File: src/rtl/param_tdpram.sv
// True dual-port RAM with a shared clock, optional output register stage,
// per-port read-valid flags, same-address write arbitration and a post-reset clear sweep.
module param_tdpram #(
    parameter int DATA_W    = 8,
    parameter int ADDR_W    = 2,
    parameter int OUT_REG   = 0,
    parameter int COLL_MODE = 0
) (
    input  logic              clk,
    input  logic              rst,
    input  logic              en1,
    input  logic              we1,
    input  logic [ADDR_W-1:0] addr1,
    input  logic [DATA_W-1:0] data_in1,
    output logic [DATA_W-1:0] data_out1,
    output logic              valid1,
    input  logic              en2,
    input  logic              we2,
    input  logic [ADDR_W-1:0] addr2,
    input  logic [DATA_W-1:0] data_in2,
    output logic [DATA_W-1:0] data_out2,
    output logic              valid2,
    output logic              busy,
    output logic              collision
);

    localparam int DEPTH = 1 << ADDR_W;

    localparam logic [0:0] S_CLEAR = 1'b0;
    localparam logic [0:0] S_RUN   = 1'b1;

    logic [0:0]        r_state;
    logic [ADDR_W-1:0] r_cnt;
    logic [DATA_W-1:0] r_mem [DEPTH];

    logic [DATA_W-1:0] r_q1;
    logic [DATA_W-1:0] r_q2;
    logic              r_v1;
    logic              r_v2;
    logic              r_coll;

    logic w_run;
    logic w_rd1;
    logic w_rd2;
    logic w_wr1;
    logic w_wr2;
    logic w_same;

    assign w_run  = (r_state == S_RUN);
    assign w_rd1  = w_run & en1 & ~we1;
    assign w_rd2  = w_run & en2 & ~we2;
    assign w_wr1  = w_run & en1 & we1;
    assign w_wr2  = w_run & en2 & we2;
    assign w_same = w_wr1 & w_wr2 & (addr1 == addr2);

    // Clear sweep visits every word exactly once after reset, then hands over to RUN.
    always_ff @(posedge clk or posedge rst) begin
        if (rst) begin
            r_state <= S_CLEAR;
            r_cnt   <= '0;
        end else if (r_state == S_CLEAR) begin
            r_cnt <= r_cnt + ADDR_W'(1);
            if (r_cnt == {ADDR_W{1'b1}}) begin
                r_state <= S_RUN;
            end
        end
    end

    // The losing port of a same-address double write is suppressed so only the winner lands.
    always_ff @(posedge clk) begin
        if (!w_run) begin
            r_mem[r_cnt] <= '0;
        end else begin
            if (w_wr1 && !(w_same && COLL_MODE == 1)) begin
                r_mem[addr1] <= data_in1;
            end
            if (w_wr2 && !(w_same && COLL_MODE == 0)) begin
                r_mem[addr2] <= data_in2;
            end
        end
    end

    // Reads sample the array before this edge's writes land, giving read-before-write.
    always_ff @(posedge clk or posedge rst) begin
        if (rst) begin
            r_q1   <= '0;
            r_q2   <= '0;
            r_v1   <= 1'b0;
            r_v2   <= 1'b0;
            r_coll <= 1'b0;
        end else begin
            r_v1   <= w_rd1;
            r_v2   <= w_rd2;
            r_coll <= w_same;
            if (w_rd1) begin
                r_q1 <= r_mem[addr1];
            end
            if (w_rd2) begin
                r_q2 <= r_mem[addr2];
            end
        end
    end

    generate
        if (OUT_REG != 0) begin : g_oreg
            logic [DATA_W-1:0] r_q1b;
            logic [DATA_W-1:0] r_q2b;
            logic              r_v1b;
            logic              r_v2b;

            always_ff @(posedge clk or posedge rst) begin
                if (rst) begin
                    r_q1b <= '0;
                    r_q2b <= '0;
                    r_v1b <= 1'b0;
                    r_v2b <= 1'b0;
                end else begin
                    r_v1b <= r_v1;
                    r_v2b <= r_v2;
                    if (r_v1) begin
                        r_q1b <= r_q1;
                    end
                    if (r_v2) begin
                        r_q2b <= r_q2;
                    end
                end
            end

            assign data_out1 = r_q1b;
            assign data_out2 = r_q2b;
            assign valid1    = r_v1b;
            assign valid2    = r_v2b;
        end else begin : g_direct
            assign data_out1 = r_q1;
            assign data_out2 = r_q2;
            assign valid1    = r_v1;
            assign valid2    = r_v2;
        end
    endgenerate

    assign busy      = ~w_run;
    assign collision = r_coll;

endmodule

File: config.mk
export PLATFORM = asap7
export DESIGN_NAME = param_tdpram
export DESIGN_NICKNAME = d
export VERILOG_FILES = /design/src/rtl/param_tdpram.sv
export SDC_FILE = /design/constraint.sdc
export NUM_CORES = 1
export LEC_CHECK = 0
export ABC_AREA = 1
export BUFFER_PORTS_ARGS = -buffer_cell BUFx2_ASAP7_75t_R
export CORE_ASPECT_RATIO = 0.75
export CORE_MARGIN = 1
export CORE_UTILIZATION = 50
export CORNER = BC
export CTS_CLUSTER_SIZE = 12
export DETAILED_ROUTE_END_ITERATION = 7
export PLACE_DENSITY = 0.74
export SYNTH_ARGS = -nofsm -noshare
export SYNTH_HDL_FRONTEND = slang
export SYNTH_SLANG_ARGS = --single-unit
File: constraint.sdc
# times in ps, capacitances in fF
create_clock -name clk -period 631 [get_ports clk]
set_input_delay 63.1 -clock clk [delete_from_list [all_inputs] [get_ports clk]]
set_output_delay 63.1 -clock clk [all_outputs]
set_load 3 [all_outputs]
==> results of run 1 <==
## layout by cell type, fill, tap and decap left out, drive strengths merged, types with 14 or more instances in the layout
cell       count
AO22          14
BUF           50
INV           80
NAND2         23
NOR2          44
AOI21         32
NAND3         41
OAI21         59
TIEHI         22
OA21          42
DFFHQN        32
DFFASRHQN     22
## worst max-delay path, cell delays in order (launching register included)
cell                     delay [ps]
DFFASRHQNx1_ASAP7_75t_R          63
INVx3_ASAP7_75t_R                18
NAND3x2_ASAP7_75t_R              32
INVx6_ASAP7_75t_R                13
AOI21x1_ASAP7_75t_R              57
NAND2x2_ASAP7_75t_R              51
NAND3x1_ASAP7_75t_R              30
OAI21x1_ASAP7_75t_R              11
## flip-flops by register name, summed over array words and instances, names as in the netlist
| signal | flops |
|---|---|
| data_out2 | 8 |
| data_out1 | 8 |
| valid1 | 1 |
| r_cnt | 2 |
| valid2 | 1 |
| r_state | 1 |
| collision | 1 |
| r_mem | 32 |
## power groups by stage
| stage | clock [mW] | sequential (mW) | combinational (mW) |
|---|---|---|---|
| floorplan | 0 | 0.164 | 0.114 |
| global placement | 0 | 0.165 | 0.134 |
| detailed placement | 0 | 0.166 | 0.136 |
| CTS | 0.0709 | 0.161 | 0.136 |
| global route | 0.0741 | 0.162 | 0.143 |
| finish | 0.0700 | 0.161 | 0.137 |
## kinds of logic after synthesis
logic type             synth area share (%)
other                                0.0781
AND/OR/NAND/NOR                        24.9
flip-flops                             31.5
AO/OA/AOI/OAI                          31.8
XOR/XNOR                               1.43
buffers and inverters                  10.3
## per-layer routing
layer / wire length, µm / share of wire (%) / track usage [%]
M7: 0 / 0 / 0
M6: 0 / 0 / 0
M5: 32 / 2.8 / 2.43
M4: 109 / 9.5 / 2.31
M3: 498 / 44 / 15.9
M2: 501 / 44 / 23.8
## path summary, 6_finish.rpt
path	cells after the start	slack, ps	to
worst max-delay path	7	346	r_mem[2][5]$_DFFE_PP_
worst min-delay path	3	31	r_mem[2][3]$_DFFE_PP_
worst max register to register	7	346	r_mem[2][5]$_DFFE_PP_
worst min register to register	1	39	data_out1[5]$_DFFE_PP0P_
max in group asynchronous	2	562	collision$_DFF_PP0_
min in group asynchronous	2	46	data_out1[6]$_DFFE_PP0P_
## metrics by stage
stage,util [%],hold slack [ps]
after floorplan,-,36.9
after global placement,55.3,38.1
after detailed placement,55.3,38.4
after CTS,56.0,29.9
after global routing,56.0,30.1
final,56.0,30.7
## area by class of cell
cell class                 count  share of cell area (%)
tap                           66                    3.17
clock inverter                 3                   0.457
inverter                      77                    5.72
timing repair buffer          45                    5.41
tie                           22                    1.59
clock buffer                   5                   0.841
sequential                    54                    29.1
multi-input combinational    281                    53.7
==> reports/results.txt, run 1 <==
run status -> complete, no violations
cell area power density -> 6060 nW/µm²
Worst Clk Skew -> 2.89 ps
Commonest cells post-synth -> 75 x INVx1_ASAP7_75t_R, 59 x OAI21x1_ASAP7_75t_R, 44 x NOR2x1_ASAP7_75t_R, 42 x OA21x2_ASAP7_75t_R, 40 x NAND3x1_ASAP7_75t_R
post-cts sizing count -> 0
sink count of the clock tree -> 54
predominant post-synthesis flop cell -> DFFHQNx1_ASAP7_75t_R
Synth Warn # -> 1
launch point of the worst hold path -> data_in2[3]
total design power -> 368 µW
maxcap violations -> 0
post-route cell area -> 60.7 µm²
area delta synth->final -> 8.25%
number of hold buffers added after cts -> 0
clock share of power -> 19.1%
Chip Height -> 11.2 µm
clock latency at the later pin of the worst-skew pair -> 46 ps
worst max-slew margin expressed relative to the limit -> 51.8%
minimum clock period after layout -> 285 ps
Seq cells post-synth -> 54
setup repair after global routing missed its margin -> false
all-layer global routing usage -> 9.07%
share of post-route cells with drive strength above 1 -> 22.6%
worst hold path class -> in2reg
Port Buffers -> 45
switching power -> 138 µW
arrival time of data at the critical path endpoint -> 330 ps
cell types occupying the most area after synthesis -> DFFHQNx1_ASAP7_75t_R 17%, DFFASRHQNx1_ASAP7_75t_R 15%, OAI21x1_ASAP7_75t_R 12%
fraction of synthesis flops using an asynchronous set or reset pin -> 40.7%
Sum Neg Setup Slack -> 0 ps
net switching fraction of the power -> 37.7%
total placed instance area -> 59.9 µm²
maximum level of the CTS H-tree -> 2
fraction of power consumed by sequential logic -> 43.8%
setup slack after placement -> 322 ps
maximum resistive drop on vdd -> 1.51 mV
final critical-path setup slack -> 346 ps
maximum number of pins on one net before global-route repair -> 23
mean post-synth cell area -> 0.130 µm²
actual transition at the worst max-transition pin -> 154 ps
number of routed nets with antenna violations -> 0
count of unresolved DRC violations after routing -> 0
maximum buffer depth of the clock tree -> 2
sequential fraction of the synthesis area -> 31.5%
number of buffers created by CTS -> 5
number of filler cells placed in the layout -> 566
average wire per standard cell -> 2.07 µm
grt total ovfl -> 0
final estimated routing congestion in global placement -> 0.597
combinational share of power -> 37.1%
clock transition time at the flip-flop clock pins of the worst setup and hold paths -> 24 ps
CTS tree -> built
maximum clock rate -> 3510 MHz
leakage dissipation -> 32.0 nW
fraction of synthesized cell area taken by the top area cell type -> 16.7%
dpl hpwl -> 892 µm
worst flop-to-flop path startpoint -> r_state$_DFF_PP0_
Internal Power -> 229 µW
average via count per standard cell -> 7.01
first-pass detailed-route iteration total -> 4
critical path required time -> 677 ps
combined area of the multi-input logic cells -> 32.6 µm²
footprint of the flip-flops and latches -> 17.7 µm²
launch point of the critical path -> r_state$_DFF_PP0_
cell type with the largest total area after synthesis -> DFFHQNx1_ASAP7_75t_R
Core Rows -> 33
core box area -> 108 µm²
diode insertion count for antenna repair -> 0
count of endpoints failing hold in the final timing report -> 0
highest fanout seen on the critical path -> 16
# nets final -> 512
die footprint -> 159 µm²
setup-violating endpoint count in the final report -> 0
total count of max-transition violations in the final report -> 0
vias in the first global route -> 3,460
final WL -> 1140 µm
number of setup buffers added after CTS -> 0
cell count after synthesis -> 431
kind of start point of the critical path -> register
combined area of all synthesized cells -> 56.0 µm²
via count -> 3,879
violation count after the first detailed-routing iteration -> 102
endpoint type of the worst setup path -> register
global-route wire length before repair -> 1780 µm
period utilization -> 45.1%
most frequent cell after synthesis -> INVx1_ASAP7_75t_R
effective utilization at floorplan -> 51.8%
root buffer cell -> BUFx4_ASAP7_75t_R
number of placed cells counting well taps -> 545
library cells used by synthesis -> 27
post-route non-filler standard cell count -> 553
count of boundary I/O pins -> 46
worst setup path category -> reg2reg
die outline width -> 14.2 µm
Note: power is estimated with default switching activity, not from simulation.
==> inputs of run 2 (changes only) <==
Clock period 631 ps to 290 ps, I/O delays scaled along.
==> reports/results.txt, run 2 (synthesis gave the netlist of run 1 again) <==
grt total ovfl -> 0
max FFs per register -> 32
clock latency at the later pin of the worst-skew pair -> 46 ps
combinational share of power -> 36.8%
minimum setup slack among reg-to-reg paths -> 34 ps
effective utilization at floorplan -> 51.8%
period utilization -> 88.2%
total count of max-transition violations in the final report -> 0
number of buffers created by CTS -> 5
all-layer global routing usage -> 9.22%
maximum clock rate -> 3910 MHz
hold slack -> 0.484 ps
cell area power density -> 13,200 nW/µm²
maximum buffer depth of the clock tree -> 2
total placed instance area -> 60.4 µm²
kind of start point of the critical path -> register
clock share of power -> 19.9%
actual transition at the worst max-transition pin -> 137 ps
register with the most flip-flops -> r_mem
leakage dissipation -> 32.6 nW
Sum Neg Setup Slack -> 0 ps
post-route cell area -> 61.4 µm²
minimum clock period after layout -> 256 ps
# nets final -> 520
sink count of the clock tree -> 54
Core Rows -> 33
worst max-slew margin expressed relative to the limit -> 57.1%
maximum resistive drop on vdd -> 3.40 mV
die footprint -> 159 µm²
arrival time of data at the critical path endpoint -> 301 ps
vias in the first global route -> 3,574
area delta synth->final -> 9.60%
most used cells in the layout excluding fill and tap cells -> 75 x INVx1_ASAP7_75t_R, 59 x OAI21x1_ASAP7_75t_R, 47 x BUFx2_ASAP7_75t_R
average wire per standard cell -> 2.06 µm
CTS tree -> built
fraction of power consumed by sequential logic -> 43.3%
critical path required time -> 335 ps
diode insertion count for antenna repair -> 0
count of boundary I/O pins -> 46
setup repair after global routing missed its margin -> false
Port Buffers -> 45
die outline width -> 14.2 µm
endpoint type of the worst setup path -> register
Chip Height -> 11.2 µm
Internal Power -> 513 µW
via count -> 3,887
final critical-path setup slack -> 34.2 ps
run status -> complete, no violations
number of routed nets with antenna violations -> 0
share of post-route cells with drive strength above 1 -> 23.8%
count of unresolved DRC violations after routing -> 0
core box area -> 108 µm²
worst hold path class -> in2reg
maximum level of the CTS H-tree -> 2
global-route wire length before repair -> 1810 µm
setup-violating endpoint count in the final report -> 0
clock transition time at the flip-flop clock pins of the worst setup and hold paths -> 24 ps
count of endpoints failing hold in the final timing report -> 0
maxcap violations -> 0
maximum number of pins on one net before global-route repair -> 23
first-pass detailed-route iteration total -> 3
setup slack after placement -> 35.8 ps
post-cts sizing count -> 0
highest fanout seen on the critical path -> 16
worst setup path category -> reg2reg
average via count per standard cell -> 6.93
root buffer cell -> BUFx4_ASAP7_75t_R
total design power -> 809 µW
final WL -> 1150 µm
Worst Clk Skew -> 2.79 ps
switching power -> 296 µW
violation count after the first detailed-routing iteration -> 55
net switching fraction of the power -> 36.6%
final estimated routing congestion in global placement -> 0.599
most common library cell in the layout ignoring fill and taps -> INVx1_ASAP7_75t_R
dpl hpwl -> 930 µm
==> run 2: cell types whose count changed in the layout (fill, tap and decap cells not counted), sizes merged <==
cell,change
BUF,+9
INV,-1
==> run 2: final timing paths <==
path | start | endpoint | cells after the start
hold reg to reg | data_out1[4]$_DFFE_PP0P_ | data_out1[4]$_DFFE_PP0P_ | 1
hold / removal | data_in2[2] | r_mem[1][2]$_DFFE_PP_ | 3
max in group asynchronous | rst | collision$_DFF_PP0_ | 2
setup / recovery | r_state$_DFF_PP0_ | r_mem[2][0]$_DFFE_PP_ | 7
min in group asynchronous | rst | valid1$_DFF_PP0_ | 2
setup reg to reg | r_state$_DFF_PP0_ | r_mem[2][0]$_DFFE_PP_ | 7
==> run 2: final cells by class <==
type / count / area, µm²
Timing Repair Buffer: 53 / 3.95
Fill cell: 611 / 46.8
Clock inverter: 2 / 0.190
Tie cell: 22 / 0.962
Inverter: 77 / 3.47
Clock buffer: 6 / 0.685
Multi-Input combinational cell: 281 / 32.6
Tap cell: 66 / 1.92
Sequential cell: 54 / 17.7
==> run 2: layer usage <==
metal / share of wire (%) / global-route usage, % / wire length [µm]
M2: 42 / 23.7 / 486
M3: 44 / 16.6 / 508
M4: 11 / 2.87 / 131
M5: 2.3 / 1.92 / 26
M6: 0 / 0 / 0
M7: 0 / 0 / 0
==> run 2: timing repair <==
action,4_1_cts,5_1_grt
hold buffers,2,0
endpoints found under the hold margin,3,0
setup buffers,0,0
endpoints found under the setup margin,0,0
==> run 2: power groups by stage <==
stage / clock network [mW] / registers, mW / logic, mW
final: 0.161 / 0.350 / 0.298
after global routing: 0.168 / 0.353 / 0.311
after CTS: 0.162 / 0.350 / 0.298
after detailed placement: 0 / 0.360 / 0.296
after global placement: 0 / 0.359 / 0.293
after floorplan: 0 / 0.358 / 0.247
==> run 2: critical path, stage by stage, from the launching register on <==
cell,delay [ps]
DFFASRHQNx1_ASAP7_75t_R,62
INVx3_ASAP7_75t_R,17
NAND3x2_ASAP7_75t_R,32
INVx6_ASAP7_75t_R,12
AOI21x1_ASAP7_75t_R,38
NAND2x2_ASAP7_75t_R,42
NAND3x1_ASAP7_75t_R,29
OAI21x1_ASAP7_75t_R,11
==> run 2: metrics by stage <==
step,cells,util (%)
2_1_floorplan,452,-
3_3_place_gp,551,55.8
3_5_place_dp,551,55.8
4_1_cts,561,56.7
5_1_grt,561,56.7
6_report,561,56.7
==> inputs of run 3 (changes only) <==
Settings changed: CELL_PAD_IN_SITES_DETAIL_PLACEMENT set to 1, CELL_PAD_IN_SITES_GLOBAL_PLACEMENT set to 1, CORE_UTILIZATION 50 to 47, PLACE_DENSITY 0.74 to 0.85.
==> reports/results.txt, run 3 (synthesis gave the netlist of run 1 again) <==
all-layer global routing usage -> 9.24%
violation count after the first detailed-routing iteration -> 40
sink count of the clock tree -> 54
global-route wire length before repair -> 1970 µm
average wire per standard cell -> 2.17 µm
number of routed nets with antenna violations -> 0
endpoint type of the worst setup path -> register
critical path required time -> 335 ps
Critical Path, Cell by Cell -> INVx3 -> NAND3x2 -> INVx6 -> AOI21x1 -> NAND2x2 -> NAND3x1 -> OAI21x1
share of post-route cells with drive strength above 1 -> 23.8%
combinational share of power -> 37.5%
post-route cell area -> 61.4 µm²
minimum clock period after layout -> 258 ps
maximum resistive drop on vdd -> 3.68 mV
depth of the critical timing path with buffers and inverters included -> 7
number of buffers created by CTS -> 5
actual transition at the worst max-transition pin -> 138 ps
total design power -> 797 µW
final WL -> 1220 µm
hold slack -> 2.62 ps
area delta synth->final -> 9.50%
via count -> 3,908
last element of the critical path -> r_mem[2][5]$_DFFE_PP_
period utilization -> 89.1%
maximum level of the CTS H-tree -> 2
die outline width -> 14.6 µm
switching power -> 295 µW
reg-to-reg critical path endpoint -> r_mem[2][5]$_DFFE_PP_
worst flop-to-flop path startpoint -> r_state$_DFF_PP0_
launch point of the critical path -> r_state$_DFF_PP0_
final estimated routing congestion in global placement -> 0.600
maxcap violations -> 0
maximum buffer depth of the clock tree -> 2
root buffer cell -> BUFx4_ASAP7_75t_R
diode insertion count for antenna repair -> 0
leakage dissipation -> 32.5 nW
cell area power density -> 13,000 nW/µm²
worst setup path category -> reg2reg
worst max-slew margin expressed relative to the limit -> 56.9%
register with the most flip-flops -> r_mem
vias in the first global route -> 3,784
count of boundary I/O pins -> 46
maximum clock rate -> 3870 MHz
minimum setup slack among reg-to-reg paths -> 32 ps
Slowest Stage Delay on Critical Path -> 62 ps
first-pass detailed-route iteration total -> 4
total count of max-transition violations in the final report -> 0
Worst Clk Skew -> 2.56 ps
max FFs per register -> 32
Worst path top cell family by delay -> simple AND/OR/NAND/NOR gates
Buffers & Inverters on Critical Path -> 2
maximum number of pins on one net before global-route repair -> 23
CTS tree -> built
run status -> complete, no violations
effective utilization at floorplan -> 48.7%
clock transition time at the flip-flop clock pins of the worst setup and hold paths -> 23 ps
kind of start point of the critical path -> register
Worst R2R Path Depth -> 7
arrival time of data at the critical path endpoint -> 303 ps
fraction of power consumed by sequential logic -> 44.0%
setup repair after global routing missed its margin -> false
die footprint -> 167 µm²
count of unresolved DRC violations after routing -> 0
average via count per standard cell -> 6.94
Port Buffers -> 45
worst hold path class -> in2reg
dpl hpwl -> 995 µm
# nets final -> 520
number of setup buffers added after CTS -> 0
clock share of power -> 18.5%
Sum Neg Setup Slack -> 0 ps
grt total ovfl -> 0
highest fanout seen on the critical path -> 16
core box area -> 115 µm²
Internal Power -> 502 µW
most used cells in the layout excluding fill and tap cells -> 75 x INVx1_ASAP7_75t_R, 59 x OAI21x1_ASAP7_75t_R, 48 x BUFx2_ASAP7_75t_R
total placed instance area -> 60.4 µm²
count of endpoints failing hold in the final timing report -> 0
Core Rows -> 34
most common library cell in the layout ignoring fill and taps -> INVx1_ASAP7_75t_R
clock latency at the later pin of the worst-skew pair -> 45 ps
cell with the biggest individual delay on the critical path -> DFFASRHQNx1_ASAP7_75t_R
setup-violating endpoint count in the final report -> 0
fin util -> 53.3%
net switching fraction of the power -> 37.0%
Chip Height -> 11.5 µm
==> run 3: cell types whose count changed in the layout (fill, tap and decap cells not counted) <==
| cell | delta |
|---|---|
| INVx3_ASAP7_75t_R | +1 |
| INVx4_ASAP7_75t_R | -1 |
| BUFx8_ASAP7_75t_R | -1 |
| BUFx2_ASAP7_75t_R | +1 |
==> run 3: worst min path at each step <==
stage / from / end / slack [ps] / cells after the start
floorplan: data_in2[0] / r_mem[3][0]$_DFFE_PP_ / 33 / 2
global placement: data_out1[4]$_DFFE_PP0P_ / data_out1[4]$_DFFE_PP0P_ / 38 / 1
detailed placement: data_out1[3]$_DFFE_PP0P_ / data_out1[3]$_DFFE_PP0P_ / 38 / 1
CTS: data_in2[2] / r_mem[1][2]$_DFFE_PP_ / 2 / 3
global route: data_in2[2] / r_mem[0][2]$_DFFE_PP_ / 3 / 3
finish: data_in2[4] / r_mem[1][4]$_DFFE_PP_ / 3 / 3
==> run 3: tightest hold or removal path: cells and delay by family <==
kind            cells  cell delay (ps)
simple gates        1               10
buf+inv             1               15
compound gates      1                6
==> run 3: power by group through the flow <==
stage / registers, mW / clock network, mW / logic (mW)
2_1_floorplan: 0.358 / 0 / 0.247
3_3_place_gp: 0.359 / 0 / 0.293
3_5_place_dp: 0.361 / 0 / 0.298
4_1_cts: 0.351 / 0.150 / 0.300
5_1_grt: 0.353 / 0.156 / 0.315
6_report: 0.350 / 0.148 / 0.299
==> run 3: cell type report <==
class | instances | area, µm²
Clock buffer | 6 | 0.583
Clock inverter | 2 | 0.175
Fill cell | 819 | 53.7
Inverter | 77 | 3.47
Multi-Input combinational cell | 281 | 32.6
Sequential cell | 54 | 17.7
Tap cell | 68 | 1.98
Tie cell | 22 | 0.962
Timing Repair Buffer | 53 | 3.95
==> run 3: metal layers <==
metal	wire length [µm]	GRT usage, %	vias to the layer above
M7	0	0	-
M6	0	0	0
M5	27	1.76	0
M4	103	2.38	29
M3	554	17.2	171
M2	532	23.8	2185
M1	-	-	1523
==> run 3: repair_timing <==
item / in CTS / in global routing
gates resized for setup: 0 / 0
hold buffers: 2 / 0
endpoints found under the hold margin: 3 / 0
==> run 3: stage by stage <==
stage,setup slack (ps),instances
after floorplan,60.3,452
after global placement,37.2,553
after detailed placement,30.4,553
after CTS,36.4,563
after global routing,23.1,563
final,31.7,563
